[src/rtl/dmem_arbiter.sv]
// dmem_arbiter
// Two-port arbiter/sequencer in front of the data-memory BRAM.
// Port 0 is the CPU load/store path and port 1 is the debug/loader path.
// Word accesses from both ports are serialised onto one memory command port.
// BRAM read latency is hidden behind a req/gnt/rvalid handshake, and read data
// goes back only to the port that asked for it.
//
// Build option: define ROUND_ROBIN_EN to alternate the winner on contention,
// based on a last-grant pointer. Without it, port 0 has fixed priority and
// no pointer logic is built.
//
// Timing, counting from the IDLE cycle that samples req as cycle 0:
//   gnt    : cycle 1 (ISSUE)
//   rvalid : cycle 2+RD_LAT (RESP)
//   a write occupies 2 cycles; a read occupies 3+RD_LAT cycles
module dmem_arbiter #(
  parameter int WIDTH  = 32,
  parameter int ADDR_W = 5,
  parameter int RD_LAT = 1   // legal range 1..4
) (
  input  logic                clk,
  input  logic                rst,
  // port 0: CPU load/store
  input  logic                p0_req,
  input  logic                p0_we,
  input  logic [WIDTH-1:0]    p0_addr,
  input  logic [WIDTH-1:0]    p0_wdata,
  output logic                p0_gnt,
  output logic                p0_rvalid,
  output logic [WIDTH-1:0]    p0_rdata,
  // port 1: debug / program loader
  input  logic                p1_req,
  input  logic                p1_we,
  input  logic [WIDTH-1:0]    p1_addr,
  input  logic [WIDTH-1:0]    p1_wdata,
  output logic                p1_gnt,
  output logic                p1_rvalid,
  output logic [WIDTH-1:0]    p1_rdata,
  // memory command port
  output logic                mem_en,
  output logic                mem_we,
  output logic [ADDR_W-3:0]   mem_addr,
  output logic [WIDTH-1:0]    mem_wdata,
  input  logic [WIDTH-1:0]    mem_rdata,
  output logic                busy
);

  localparam int NP = 2;

  typedef enum logic [1:0] {
    S_IDLE  = 2'd0,
    S_ISSUE = 2'd1,
    S_WAIT  = 2'd2,
    S_RESP  = 2'd3
  } state_t;

  // ---------------------------------------------------------------------------
  // Requester bundles, indexed by port number
  // ---------------------------------------------------------------------------
  logic [NP-1:0]             req_v;
  logic [NP-1:0]             we_v;
  logic [NP-1:0][WIDTH-1:0]  addr_v;
  logic [NP-1:0][WIDTH-1:0]  wdata_v;

  assign req_v   = {p1_req, p0_req};
  assign we_v    = {p1_we, p0_we};
  assign addr_v  = {p1_addr, p0_addr};
  assign wdata_v = {p1_wdata, p0_wdata};

  // Byte-lane bits and bits above ADDR_W are intentionally ignored (word
  // access, addresses alias modulo 2^ADDR_W).
  logic unused_addr_bits;
  assign unused_addr_bits = ^{p0_addr, p1_addr};

  // ---------------------------------------------------------------------------
  // Registered state and outputs
  // ---------------------------------------------------------------------------
  state_t                    state_q,     state_d;
  logic                      owner_q,     owner_d;     // port being served
  logic [2:0]                cnt_q,       cnt_d;       // read latency countdown
  logic [NP-1:0]             gnt_q,       gnt_d;
  logic [NP-1:0]             rvalid_q,    rvalid_d;
  logic [NP-1:0][WIDTH-1:0]  rdata_q,     rdata_d;
  logic                      mem_en_q,    mem_en_d;
  logic                      mem_we_q,    mem_we_d;
  logic [ADDR_W-3:0]         mem_addr_q,  mem_addr_d;
  logic [WIDTH-1:0]          mem_wdata_q, mem_wdata_d;
  logic                      busy_q,      busy_d;

  // Winner of the current IDLE arbitration
  logic                      win_sel;

`ifdef ROUND_ROBIN_EN
  // Last-grant pointer: names the port that won most recently
  logic                      last_q, last_d;

  // Contention goes to the port not named by the pointer; a single request
  // wins regardless of the pointer
  always_comb begin
    win_sel = 1'b0;
    if (req_v[0] && req_v[1]) begin
      win_sel = ~last_q;
    end else begin
      win_sel = ~req_v[0];
    end
  end

  // The pointer follows every grant
  always_comb begin
    last_d = last_q;
    if (state_q == S_IDLE && (|req_v)) begin
      last_d = win_sel;
    end
  end

  // Pointer register; it starts out naming port 1, so port 0 wins first
  always_ff @(posedge clk) begin
    if (rst) begin
      last_q <= 1'b1;
    end else begin
      last_q <= last_d;
    end
  end
`else
  // Fixed priority: port 0 wins whenever it requests
  always_comb begin
    win_sel = ~req_v[0];
  end
`endif

  // ---------------------------------------------------------------------------
  // Sequencer: next state and next registered outputs
  // ---------------------------------------------------------------------------
  // Pulses default low and everything else holds, so each state only states
  // what it changes
  always_comb begin
    state_d     = state_q;
    owner_d     = owner_q;
    cnt_d       = cnt_q;
    gnt_d       = '0;
    rvalid_d    = '0;
    rdata_d     = rdata_q;
    mem_en_d    = 1'b0;
    mem_we_d    = mem_we_q;
    mem_addr_d  = mem_addr_q;
    mem_wdata_d = mem_wdata_q;

    case (state_q)
      S_IDLE: begin
        // req is sampled only here; a late requester simply waits
        if (|req_v) begin
          owner_d          = win_sel;
          gnt_d[win_sel]   = 1'b1;
          mem_en_d         = 1'b1;
          mem_we_d         = we_v[win_sel];
          mem_addr_d       = addr_v[win_sel][ADDR_W-1:2];
          mem_wdata_d      = wdata_v[win_sel];
          state_d          = S_ISSUE;
        end
      end

      S_ISSUE: begin
        // The memory command lasts exactly this one cycle
        mem_we_d = 1'b0;
        if (mem_we_q) begin
          state_d = S_IDLE;
        end else begin
          cnt_d   = 3'(RD_LAT);
          state_d = S_WAIT;
        end
      end

      S_WAIT: begin
        // The BRAM output is valid in the last WAIT cycle; capture it straight
        // into the owner's rdata so it shows up together with rvalid
        cnt_d = cnt_q - 3'd1;
        if (cnt_q == 3'd1) begin
          rdata_d[owner_q]  = mem_rdata;
          rvalid_d[owner_q] = 1'b1;
          state_d           = S_RESP;
        end
      end

      S_RESP: begin
        state_d = S_IDLE;
      end

      default: begin
        state_d = S_IDLE;
      end
    endcase

    busy_d = (state_d != S_IDLE);
  end

  // State and output registers; reset discards any in-flight access
  always_ff @(posedge clk) begin
    if (rst) begin
      state_q     <= S_IDLE;
      owner_q     <= 1'b0;
      cnt_q       <= '0;
      gnt_q       <= '0;
      rvalid_q    <= '0;
      rdata_q     <= '0;
      mem_en_q    <= 1'b0;
      mem_we_q    <= 1'b0;
      mem_addr_q  <= '0;
      mem_wdata_q <= '0;
      busy_q      <= 1'b0;
    end else begin
      state_q     <= state_d;
      owner_q     <= owner_d;
      cnt_q       <= cnt_d;
      gnt_q       <= gnt_d;
      rvalid_q    <= rvalid_d;
      rdata_q     <= rdata_d;
      mem_en_q    <= mem_en_d;
      mem_we_q    <= mem_we_d;
      mem_addr_q  <= mem_addr_d;
      mem_wdata_q <= mem_wdata_d;
      busy_q      <= busy_d;
    end
  end

  // ---------------------------------------------------------------------------
  // Output mapping
  // ---------------------------------------------------------------------------
  assign p0_gnt    = gnt_q[0];
  assign p0_rvalid = rvalid_q[0];
  assign p0_rdata  = rdata_q[0];
  assign p1_gnt    = gnt_q[1];
  assign p1_rvalid = rvalid_q[1];
  assign p1_rdata  = rdata_q[1];

  assign mem_en    = mem_en_q;
  assign mem_we    = mem_we_q;
  assign mem_addr  = mem_addr_q;
  assign mem_wdata = mem_wdata_q;
  assign busy      = busy_q;

endmodule
[config.mk]
export PLATFORM = asap7
export DESIGN_NAME = dmem_arbiter
export DESIGN_NICKNAME = d
export VERILOG_FILES = /design/src/rtl/dmem_arbiter.sv
export SDC_FILE = /design/constraint.sdc
export NUM_CORES = 1
export LEC_CHECK = 0
export BUFFER_PORTS_ARGS = -buffer_cell BUFx2_ASAP7_75t_R
export CORE_MARGIN = 1.5
export CORE_UTILIZATION = 45
export CORNER = BC
export DETAILED_ROUTE_END_ITERATION = 8
export HOLD_SLACK_MARGIN = 10.0
export PLACE_DENSITY = 0.91
export SLEW_MARGIN = 0
export SYNTH_ARGS = -nofsm -noshare
export SYNTH_HDL_FRONTEND = slang
export SYNTH_SLANG_ARGS = --single-unit
[constraint.sdc]
# times in ps, capacitances in fF
create_clock -name clk -period 250 [get_ports clk]
set_clock_uncertainty 15 [all_clocks]
set_input_delay 25 -clock clk [delete_from_list [all_inputs] [get_ports clk]]
set_output_delay 25 -clock clk [all_outputs]
set_load 5 [all_outputs]
Word level (Yosys, flattened, before mapping)
Index checks and enable logic that the tools add are counted.
{"block": "totals", "input_bits": 166, "wordCells": 64, "ff_bits": 112, "output_inout_bits": 106}
{"block": "op_classes", "n_addsub": 1, "eq_ne": 6, "bitwise": 5, "muxes": 22, "n_reduce_logical": 14, "magnitude_cmp": 4}
{"cell": "$mux 32", "count": 3}
{"cell": "$bwmux 64", "count": 1}
{"cell": "$demux 32 s1", "count": 1}
{"cell": "$mux 5", "count": 2}
{"cell": "$pmux 2 s4", "count": 1}
{"cell": "$reduce_and 2->1", "count": 4}
{"cell": "$mux 1", "count": 6}
{"cell": "$mux 2", "count": 3}
{"cell": "$pmux 3 s2", "count": 1}
{"cell": "$reduce_bool 2->1", "count": 3}
{"cell": "$reduce_or 3->1", "count": 2}
{"cell": "$not 1->1", "count": 5}
{"cell": "$eq 2x2->1 const B", "count": 2}
{"cell": "$lt 1x2->1 const B", "count": 2}
{"cell": "$ne 2x2->1 const B", "count": 2}
{"cell": "$reduce_or 2->1", "count": 2}
{"cell": "$eq 3x1->1 const B", "count": 1}
{"cell": "$mux 3", "count": 1}
{"cell": "$sub 3x1->3 const B", "count": 1}
{"cell": "$demux 1 s1", "count": 2}
{"cell": "$eq 2x1->1 const B", "count": 1}
{"cell": "$ge 1x1->1 const B", "count": 2}
{"cell": "$logic_and 1x1->1", "count": 2}
{"cell": "$logic_not 2->1", "count": 1}
{"cell": "$pmux 1 s2", "count": 1}

Logic depth before layout (Yosys ltp)
Gate-level depths: netlist of run 1.
{"block": "depth", "word_depth": 5, "depth_mapped": 7, "mapped_depth_nobuf": 4}

Least setup slack after synthesis of run 1
Ideal clock, no wire load.
{"block": "synth_path", "path_kind": "reg2reg", "from": "register state_q[0]", "to": "register rdata_q, in the netlist p1_rdata[5]", "t_required_ps": 219.8, "synth_period_minus_slack_ps": 189.3, "arrival_time_ps": 159.1, "path_stages_with_launch": 8, "setup_slack_ps": 60.7, "setup_time_ps": 15.2, "path_cell_list": "DFFHQNx1 -> BUFx6f -> INVx2 -> OR5x1 -> BUFx6f -> BUFx6f -> NAND2x1 -> OA211x2"}
{"block": "synth_between", "elab_chain_cells": 2}
{"element": "from (decl)", "line": "78", "rtl": "state_t state_q, state_d;"}
{"element": "from (signal assigned)", "line": "211", "rtl": "state_q <= state_d;"}
{"element": "$eq 2x2->1", "line": "148", "rtl": "case (state_q)"}
{"element": "$reduce_and 2->1 (no source line)"}
{"element": "to (signal assigned)", "line": "216", "rtl": "rdata_q <= rdata_d;"}
{"element": "to (decl)", "line": "83", "rtl": "logic [NP-1:0][WIDTH-1:0] rdata_q, rdata_d;"}
Every way passes these cells.
A chain may end at the register's enable or synchronous reset.

Final worst setup path of run 1
{"block": "layout_path", "from": "register state_q[0]", "to": "register mem_wdata_q[14], in the netlist mem_wdata[14]"}
{"block": "layout_between", "elab_chain_cells": 2}
{"element": "$logic_not 2->1", "line": "148"}
{"element": "$reduce_and 2->1 (no source line)"}
{"element": "to (signal assigned)", "line": "220", "rtl": "mem_wdata_q <= mem_wdata_d;"}
{"element": "to (decl)", "line": "87", "rtl": "logic [WIDTH-1:0] mem_wdata_q, mem_wdata_d;"}
Every way passes these cells.

==> run summary, run 1 <==
Remaining Overflow, GRT -> 0
Min Hold Slack -> 11.3 ps
RD Place Congestion -> 0.600
pin count of the biggest net entering global routing -> 67
Post-synth top cells -> DFFHQNx1, INVx1, NAND2x1
total die area -> 222 um^2
Req. time, crit path -> 280 ps
outcome -> finished clean
synthesized instance count -> 459
Post-CTS Setup Repair Bufs -> 0
Ports -> 272
synth-to-layout area growth -> 65.4%
clk slew on worst S/H paths -> 26 ps
Flop pwr share -> 46.0%
setup_tns -> 0 ps
Hold Vio Cnt, Final -> 0
post-DP HPWL -> 1220 um
dpl ws -> 33.3 ps
drt via density -> 6.56
Inserted Diodes -> 0
Slew Viols, Final -> 0
Max VDD drop -> 6920 uV
Main synth FF type -> DFFHQNx1
internal power -> 1.19 mW
share of cells above drive strength 1 -> 68.0%
DRC -> 0
Num CTS Buffers -> 9
Max-slew headroom -> 58.8%
GRT Util Overall -> 10.4%
vias in the first global route -> 5711
switching power -> 0.491 mW
Max Fclk -> 4110 MHz
Worst Setup Start Kind -> flip-flop
starting density of the core -> 46.3%
worst slew pin tran -> 132 ps
worst skew pair latency -> 51 ps
core area -> 138 um^2
Synth async-reset ratio -> 0%
PD cells -> 15900 nW/um^2
first-pass GRT wire length -> 3000 um
syn_nets -> 625
Post-Syn Area -> 63.8 um^2
H-tree Lvls -> 3
Tot Pwr -> 1.68 mW
critical path data arrival time -> 273 ps
Hold/Removal Path Class -> in -> reg
synth warn -> 1
PortBufs -> 213
DRT Wirelength -> 2430 um
crit-path max FO -> 31
die span in x -> 14.9 um
Setup violations, final -> 0
via count -> 7062
area leader, netlist -> DFFHQNx1
synth top area cells -> DFFHQNx1, OA211x2, NAND2x1
switching share of power -> 29.2%
crit end category -> flip-flop
post-layout util -> 76.5%
Comb pwr share -> 27.0%
static leakage -> 66.0 nW
initial drt markers -> 265
CTS tree -> done
Final #Nets -> 1151
Final min period -> 243 ps
final worst path period share -> 97.3%
top cell type's share of synthesized area -> 51.2%
wire length per cell -> 2.26 um
#FFs+latches synth -> 112
Routed Antenna Nets -> 0
Clock Path Buffers -> 2
CTS Sinks -> 112
Seq/Total Area, Yosys -> 51.2%
reg-to-reg slack, setup -> 7 ps
RSZ-0062 raised after global routing -> no
TritonRoute pass-1 iters -> 5
library cells used by synthesis -> 21
Root Buffer -> BUFx4
num rows -> 43
Clk pwr share -> 27.0%
Max-Cap Viols -> 0
syn avg cell area -> 0.139 um^2
critical path type -> reg -> reg
fin worst setup slack -> 6.66 ps
die height -> 14.9 um
[path summary, 6_finish.rpt]
path | from | to | cells after the start
hold / removal | p0_wdata[11] | mem_wdata[11]$_SDFFE_PP0P_ | 5
hold reg to reg | owner_q$_SDFFE_PP0P_ | owner_q$_SDFFE_PP0P_ | 2
setup reg to reg | state_q[0]$_SDFF_PP0_ | mem_wdata[14]$_SDFFE_PP0P_ | 6
setup / recovery | state_q[0]$_SDFF_PP0_ | mem_wdata[14]$_SDFFE_PP0P_ | 6
[cells by family after synthesis]
family          after synthesis  synth area share, %
compound gates              110                 23.2
flops                       112                 51.2
buf+inv                     148                 13.2
simple gates                 89                 12.5
[power groups by stage]
stage	registers [mW]	clock network, mW	logic, mW
after global routing	0.776	0.473	0.465
after detailed placement	0.798	0	0.306
after global placement	0.797	0	0.301
after CTS	0.770	0.448	0.371
final	0.774	0.454	0.453
after floorplan	0.791	0	0.220
[cell type report]
type | count | area [um^2]
clock buffers | 12 | 1.91
clock inverters | 4 | 0.350
fillers | 487 | 32.4
inverters | 114 | 5.02
multi-input cells | 199 | 22.8
flip-flops and latches | 112 | 32.7
well taps | 86 | 2.51
repair buffers | 549 | 40.3
[per-stage QoR]
stage / instances / area, um^2
6_report: 1076 / 106
3_5_place_dp: 733 / 79.4
5_1_grt: 1076 / 106
2_1_floorplan: 459 / 63.8
3_3_place_gp: 733 / 79.4
4_1_cts: 902 / 92.8
[sequential cells by signal, summed over array words and instances (netlist names), 2 cells and up]
register,cells
mem_addr,3
state_q,2
cnt_q,3
rvalid_q,2
p0_rdata,32
p1_rdata,32
mem_wdata,32
gnt_q,2
[critical path, cell delays in order (launching register included)]
cell      delay (ps)
DFFHQNx1          64
AND3x1            33
AND3x1            38
BUFx6f            26
AO222x2           25
BUFx2             14
BUFx2             12
[routing by layer]
| layer | up-vias | wire length, um | global-route usage (%) |
|---|---|---|---|
| M4 | 127 | 435 | 7.22 |
| M3 | 795 | 1140 | 19.8 |
| M6 | 0 | 0 | 0 |
| M2 | 3553 | 724 | 20.8 |
| M7 | - | 0 | 0 |
| M5 | 0 | 129 | 3.13 |
| M1 | 2587 | - | - |
[layout by cell type (no fill, tap or decap)]
| cell type | count |
|---|---|
| INVx2 | 2 |
| BUFx3 | 6 |
| NAND2x1 | 72 |
| AO222x2 | 35 |
| BUFx2 | 540 |
| AO21x1 | 4 |
| OR2x2 | 1 |
| BUFx4 | 9 |
| INVx1 | 112 |
| OAI21x1 | 1 |
| OR4x1 | 1 |
| INVx3 | 2 |
| AND2x4 | 1 |
| INVx5 | 2 |
| BUFx24 | 2 |
| OA211x2 | 67 |
| AND4x1 | 2 |
| DFFHQNx1 | 112 |
| OR3x1 | 3 |
| AND3x1 | 4 |
| BUFx6f | 3 |
| BUFx4f | 1 |
| OR5x2 | 2 |
| AO221x1 | 1 |
| NOR2x1 | 3 |
| AOI21x1 | 2 |
[repair_timing]
item / in CTS / in global routing
endpoints found under the hold margin: 111 / 90
hold buffers: 153 / 174
resized for setup: 0 / 0
(Power assumes the default switching activity.)
==> run 2: changes to the inputs <==
- ABC_AREA: default -> 1
- CAP_MARGIN: default -> 0
- PLACE_DENSITY: 0.91 -> 0.86
==> run 2 against run 1 <==
Effect of this change:
- first-iteration DRC count shrank 62%
- register-to-register slack gained 14 ps
- setup slack gained 14 ps
- combinational power grew 28%
- critical path depth grew 2
- non-clock buffer count shrank 11
- sequential power shrank 2%
- die area grew 26%
==> run summary, run 2 <==
post-DP HPWL -> 1410 um (+16%)
DRT Wirelength -> 2550 um (+4.9%)
Ports -> 272 (unchanged)
post-layout util -> 68.0% (-8.5 points)
wire length per cell -> 2.04 um (-9.6%)
drt via density -> 6.40 (-2.4%)
starting density of the core -> 45.8% (-0.45 points)
Req. time, crit path -> 288 ps (+7 ps)
share of cells above drive strength 1 -> 57.9% (-10 points)
syn avg cell area -> 0.131 um^2 (-5.8%)
Post-synth top cells -> INVx1, DFFHQNx1, AOI21x1
die height -> 16.7 um (+12%)
Final min period -> 230 ps (-13.7 ps)
Slew Viols, Final -> 0 (unchanged)
Synth async-reset ratio -> 0% (unchanged)
setup_tns -> 0 ps (unchanged)
GRT Util Overall -> 9.57% (-0.78 points)
area leader, netlist -> DFFHQNx1
crit end category -> flip-flop
syn_nets -> 814 (+30%)
R2R Path End -> p0_rdata[15]$_SDFFE_PP0P_
Worst Setup Start Kind -> flip-flop
Worst R2R Path Depth -> 8 (+2)
most numerous cell in the Yosys netlist -> INVx1
synth-to-layout area growth -> 48.5%
CTS Sinks -> 112 (unchanged)
Hold Path Depth -> 6 (+1)
post-CTS sizing -> 0 (unchanged)
initial drt markers -> 102 (-62%)
Hold Vio Cnt, Final -> 0 (unchanged)
static leakage -> 81.3 nW (+23%)
synth warn -> 1 (unchanged)
H-tree Lvls -> 3 (unchanged)
library cells used by synthesis -> 21 (unchanged)
Max-Cap Viols -> 0 (unchanged)
TritonRoute pass-1 iters -> 4 (-1)
CTS tree -> done
reg-to-reg slack, setup -> 20 ps (+14 ps)
dpl ws -> 45.3 ps (+12.1 ps)
pin count of the biggest net entering global routing -> 71 (+6.0%)
Seq/Total Area, Yosys -> 38.5% (-13 points)
placed cell area -> 101 um^2 (+27%)
synth top area cells -> DFFHQNx1, NAND3x1, AOI21x1
Inserted Diodes -> 0 (unchanged)
worst skew pair latency -> 52 ps (about the same)
#FFs+latches synth -> 112 (unchanged)
Final #Nets -> 1310 (+14%)
PD cells -> 14700 nW/um^2 (-7.9%)
Remaining Overflow, GRT -> 0 (unchanged)
Max VDD drop -> 6250 uV (-9.8%)
final worst path period share -> 91.8% (-5.5 points)
Setup violations, final -> 0 (unchanged)
synthesized instance count -> 648 (+41%)
Num CTS Buffers -> 9 (unchanged)
total die area -> 280 um^2 (+26%)
vias in the first global route -> 7024 (+23%)
PortBufs -> 213 (unchanged)
outcome -> finished clean
fin worst setup slack -> 20.4 ps (+13.7 ps)
via count -> 7998 (+13%)
clk slew on worst S/H paths -> 28 ps (+2 ps)
Post-Syn Area -> 84.8 um^2 (+33%)
Main synth FF type -> DFFHQNx1
DRC -> 0 (unchanged)
commonest non-fill, non-tap cell in the layout -> BUFx2
RR Startpoint -> state_q[1]$_SDFF_PP0_
critical path type -> reg -> reg
Max-slew headroom -> 41.4% (-17 points)
top cell type's share of synthesized area -> 38.5% (-13 points)
design area -> 126 um^2 (+19%)
Hold Startpoint -> mem_rdata[15]
first-pass GRT wire length -> 3510 um (+17%)
Max Fclk -> 4360 MHz (+6.0%)
Clock Path Buffers -> 2 (unchanged)
Hold/Removal Path Class -> in -> reg
hold path endpoint -> p1_rdata[15]$_SDFFE_PP0P_
core area -> 185 um^2 (+34%)
Root Buffer -> BUFx4
crit-path max FO -> 13 (-58%)
RSZ-0062 raised after global routing -> no
worst slew pin tran -> 188 ps (+55.8 ps)
critical path data arrival time -> 267 ps (-6 ps)
RD Place Congestion -> 0.553 (-7.8%)
Routed Antenna Nets -> 0 (unchanged)
die span in x -> 16.7 um (+12%)
most frequent cells in the layout -> BUFx2, INVx1, DFFHQNx1, AOI21x1, OA21x2
num rows -> 50 (+16%)
==> run 2: cell types whose count changed in the layout (fill, tap and decap cells not counted), sizes merged, moves of 4 or more <==
| cell | delta |
|---|---|
| AO222 | -35 |
| NAND2 | -64 |
| NAND3 | +65 |
| OAI21 | +65 |
| NOR2 | +9 |
| BUF | -10 |
| OA21 | +67 |
| AND2 | +37 |
| OA211 | -67 |
| AOI21 | +67 |
| AO21 | +30 |
| OAI22 | +4 |
==> run 2: what timing repair did <==
action / CTS / global route
hold endpoints to repair: 102 / 33
hold buffers: 192 / 110
setup buffers: 0 / 0
==> run 2: worst max path at each step <==
stage                          startpoint                    endpoint  slack [ps]  depth (start not counted)
floorplan           state_q[1]$_SDFF_PP0_    mem_addr[0]$_SDFFE_PP0P_          68                          5
global placement    state_q[1]$_SDFF_PP0_         mem_we$_SDFFE_PP0P_          45                          5
detailed placement  state_q[1]$_SDFF_PP0_  mem_wdata[31]$_SDFFE_PP0P_          45                          5
CTS                 state_q[1]$_SDFF_PP0_    p0_rdata[2]$_SDFFE_PP0P_          29                          8
global route        state_q[1]$_SDFF_PP0_         mem_we$_SDFFE_PP0P_          15                          7
finish              state_q[1]$_SDFF_PP0_   p0_rdata[15]$_SDFFE_PP0P_          20                          8
==> run 2: report_power, final <==
part | internal, mW | switching [mW] | total [mW]
Combinational | 0.263 | 0.316 | 0.580
Sequential | 0.737 | 0.0201 | 0.757
Clock | 0.260 | 0.251 | 0.511
Total | 1.26 | 0.587 | 1.85
==> run 2: worst max-delay path: stages, from the launching register on <==
cell	delay, ps
DFFHQNx1	56
INVx2	11
NAND3x1	15
NOR2x2	28
BUFx6f	31
NAND3x1	14
BUFx2	21
AOI21x1	7
BUFx2	20
==> run 2: metal layers <==
layer	global-route usage, %	share of wire [%]	wire, um
M7	0	0	0
M6	0	0	0
M5	2.68	3.6	93
M4	6.29	16	402
M3	19.3	50	1270
M2	18.4	31	781
==> run 2: cell type report <==
cell class	count	area (um^2)
well taps	100	2.92
clock buffers	13	2.26
repair buffers	538	40.1
clock inverters	3	0.569
inverters	115	5.07
multi-input cells	368	42.4
fillers	726	59.2
flip-flops and latches	112	32.7
==> run 2: kinds of logic (layout without fill, tap and decap cells) <==
group	count (synthesis)	count (layout)	share of synthesized area (%)
AOI/OAI and AO/OA	241	241	31.0
buffers and inverters	168	669	11.6
and+or+nand+nor	127	127	18.8
DFF	112	112	38.5
==> run 2: through the flow <==
stage / power (mW) / cells / hold WS, ps
after floorplan: 1.13 / 648 / 14.3
after global placement: 1.23 / 931 / 19.2
after detailed placement: 1.24 / 931 / 19.6
after CTS: 1.78 / 1139 / -18.4
after global routing: 1.89 / 1249 / 11.3
final: 1.85 / 1249 / 13.0
==> run 3: changes to the inputs <==
- CORE_ASPECT_RATIO: default -> 0.75
==> run 3 against run 2 <==
Effect of this change:
- setup slack worse by 4.2 ps
- die area is 0.31% higher
- sequential power hardly changed
- register-to-register slack worse by 4 ps
- via count is 0.36% lower
- final cell count is 0.56% higher
- critical endpoint is now p1_rdata[18]$_SDFFE_PP0P_
- largest power group unchanged
==> run summary, run 3 (synthesis gave the netlist of run 2 again) <==
outcome -> finished clean
post-CTS sizing -> 0 (unchanged)
CP peak stage delay -> 50 ps (-6 ps)
Max VDD drop -> 7950 uV (+27%)
Crit-path slowest cell -> DFFHQNx1
worst skew pair latency -> 51 ps (about the same)
RD Place Congestion -> 0.550 (-0.56%)
commonest non-fill, non-tap cell in the layout -> BUFx2
drt via density -> 6.34 (-0.92%)
post-DP HPWL -> 1440 um (+2.1%)
starting density of the core -> 46.2% (+0.37 points)
synth-to-layout area growth -> 49.6%
PortBufs -> 213 (unchanged)
M2 Wirelength -> 807 um (+3.3%)
Final #Nets -> 1331 (+1.6%)
clk slew on worst S/H paths -> 28 ps (about the same)
core area -> 184 um^2 (-0.80%)
Req. time, crit path -> 280 ps (-8 ps)
DRT Wirelength -> 2480 um (-2.9%)
critical path type -> reg -> reg
Slew Viols, Final -> 0 (unchanged)
worst slew pin tran -> 140 ps (-47.4 ps)
Root Buffer -> BUFx4
Setup violations, final -> 0 (unchanged)
share of cells above drive strength 1 -> 58.6% (+0.76 points)
Hold/Removal Path Class -> in -> reg
Inserted Diodes -> 0 (unchanged)
Hold Vio Cnt, Final -> 0 (unchanged)
die height -> 14.9 um (-11%)
vias in the first global route -> 6857 (-2.4%)
H-tree Lvls -> 3 (unchanged)
die span in x -> 18.9 um (+13%)
static leakage -> 82.7 nW (+1.7%)
most frequent cells in the layout -> BUFx2, INVx1, DFFHQNx1, AOI21x1, OA21x2
Worst Setup Start Kind -> flip-flop
Hold Startpoint -> mem_rdata[4]
Max-Cap Viols -> 0 (unchanged)
Min Hold Slack -> 12.9 ps (-0.151 ps)
final worst path period share -> 93.5% (+1.7 points)
crit-path max FO -> 16 (+3)
PD cells -> 14400 nW/um^2 (-1.6%)
via count -> 7969 (-0.36%)
CTS tree -> done
CTS Sinks -> 112 (unchanged)
Placed Cells incl. Taps -> 916 (-1.6%)
TritonRoute pass-1 iters -> 4 (unchanged)
total die area -> 281 um^2 (+0.31%)
Final min period -> 234 ps (+4.15 ps)
Max-slew headroom -> 56.2% (+15 points)
wire length per cell -> 1.97 um (-3.4%)
Routed Antenna Nets -> 0 (unchanged)
Post-CTS Setup Repair Bufs -> 0 (unchanged)
initial drt markers -> 117 (+15%)
crit end category -> flip-flop
GRT Util Overall -> 9.34% (-0.24 points)
M3 wire length -> 1230 um (-3.5%)
critical path data arrival time -> 263 ps (-4 ps)
setup_tns -> 0 ps (unchanged)
critical path, cell by cell -> INVx1, NOR3x1, NAND2x2, BUFx6f, OAI21x1, AOI21x1, BUFx2
launch point of the worst path -> state_q[0]$_SDFF_PP0_
DRC -> 0 (unchanged)
num rows -> 43 (-14%)
Max Fclk -> 4280 MHz (-1.8%)
Num CTS Buffers -> 9 (unchanged)
Remaining Overflow, GRT -> 0 (unchanged)
Post-Layout Cell Count -> 1256 (+0.56%)
Ports -> 272 (unchanged)
Clock Path Buffers -> 2 (unchanged)
RR Startpoint -> state_q[0]$_SDFF_PP0_
first-pass GRT wire length -> 3440 um (-1.8%)
RSZ-0062 raised after global routing -> no
DR WL M4 -> 326 um (-19%)
pin count of the biggest net entering global routing -> 71 (unchanged)
-- run 3: changes by cell type in the layout (fill, tap and decap cells not counted) --
cell | before | now
BUFx2 | 515 | 537
BUFx3 | 14 | 10
BUFx6f | 9 | 12
INVx6 | 0 | 3
BUFx12 | 2 | 1
CKINVDCx5p33 | 1 | 0
INVx8 | 1 | 0
-- run 3: worst max-delay path: cells and delay by family, from the launching register on --
kind,cells,cell delay [ps]
AOI/OAI and AO/OA,2,21
buffers and inverters,3,68
DFF,1,50
and+or+nand+nor,2,57
-- run 3: worst paths after layout --
path	cells after the start	end	slack, ps
max	7	p1_rdata[18]$_SDFFE_PP0P_	16
min	6	p0_rdata[4]$_SDFFE_PP0P_	13
max reg2reg	7	p1_rdata[18]$_SDFFE_PP0P_	16
min reg2reg	3	p1_rdata[25]$_SDFFE_PP0P_	29
-- run 3: area by class of cell --
type                            count  area, um^2
Multi-Input combinational cell    368        42.4
Fill cell                         708        56.8
Inverter                          115        5.07
Sequential cell                   112        32.7
Clock inverter                      4       0.452
Tap cell                           86        2.51
Timing Repair Buffer              559        41.8
Clock buffer                       12        2.03
-- run 3: metrics by stage --
stage / instance area [um^2] / total power [mW] / utilization, % / setup WS, ps
after CTS: 117 / 1.75 / 63.6 / 23.5
after global routing: 127 / 1.87 / 69.1 / 8.82
final: 127 / 1.83 / 69.1 / 16.2
after global placement: 101 / 1.24 / 54.9 / 42.9
after floorplan: 84.8 / 1.13 / - / 68.0
after detailed placement: 101 / 1.24 / 54.9 / 41.6
-- run 3: routing by layer --
layer  share of wire (%)  track usage [%]  up-vias
M7                     0                0        -
M6                     0                0        0
M5                   4.6             2.48        2
M4                    13             5.37      143
M3                    50             18.1      550
M2                    33             19.7     4146
M1                     -                -     3128
-- run 3: power by group --
group          internal, mW  switching (mW)  total [mW]
Combinational         0.269           0.312       0.581
Clock                 0.235           0.255       0.490
Sequential            0.737          0.0228       0.760
-- run 3: repair_timing --
item,in CTS,in global routing
endpoints found under the hold margin,106,39
endpoints found under the setup margin,0,0
hold buffers,187,137
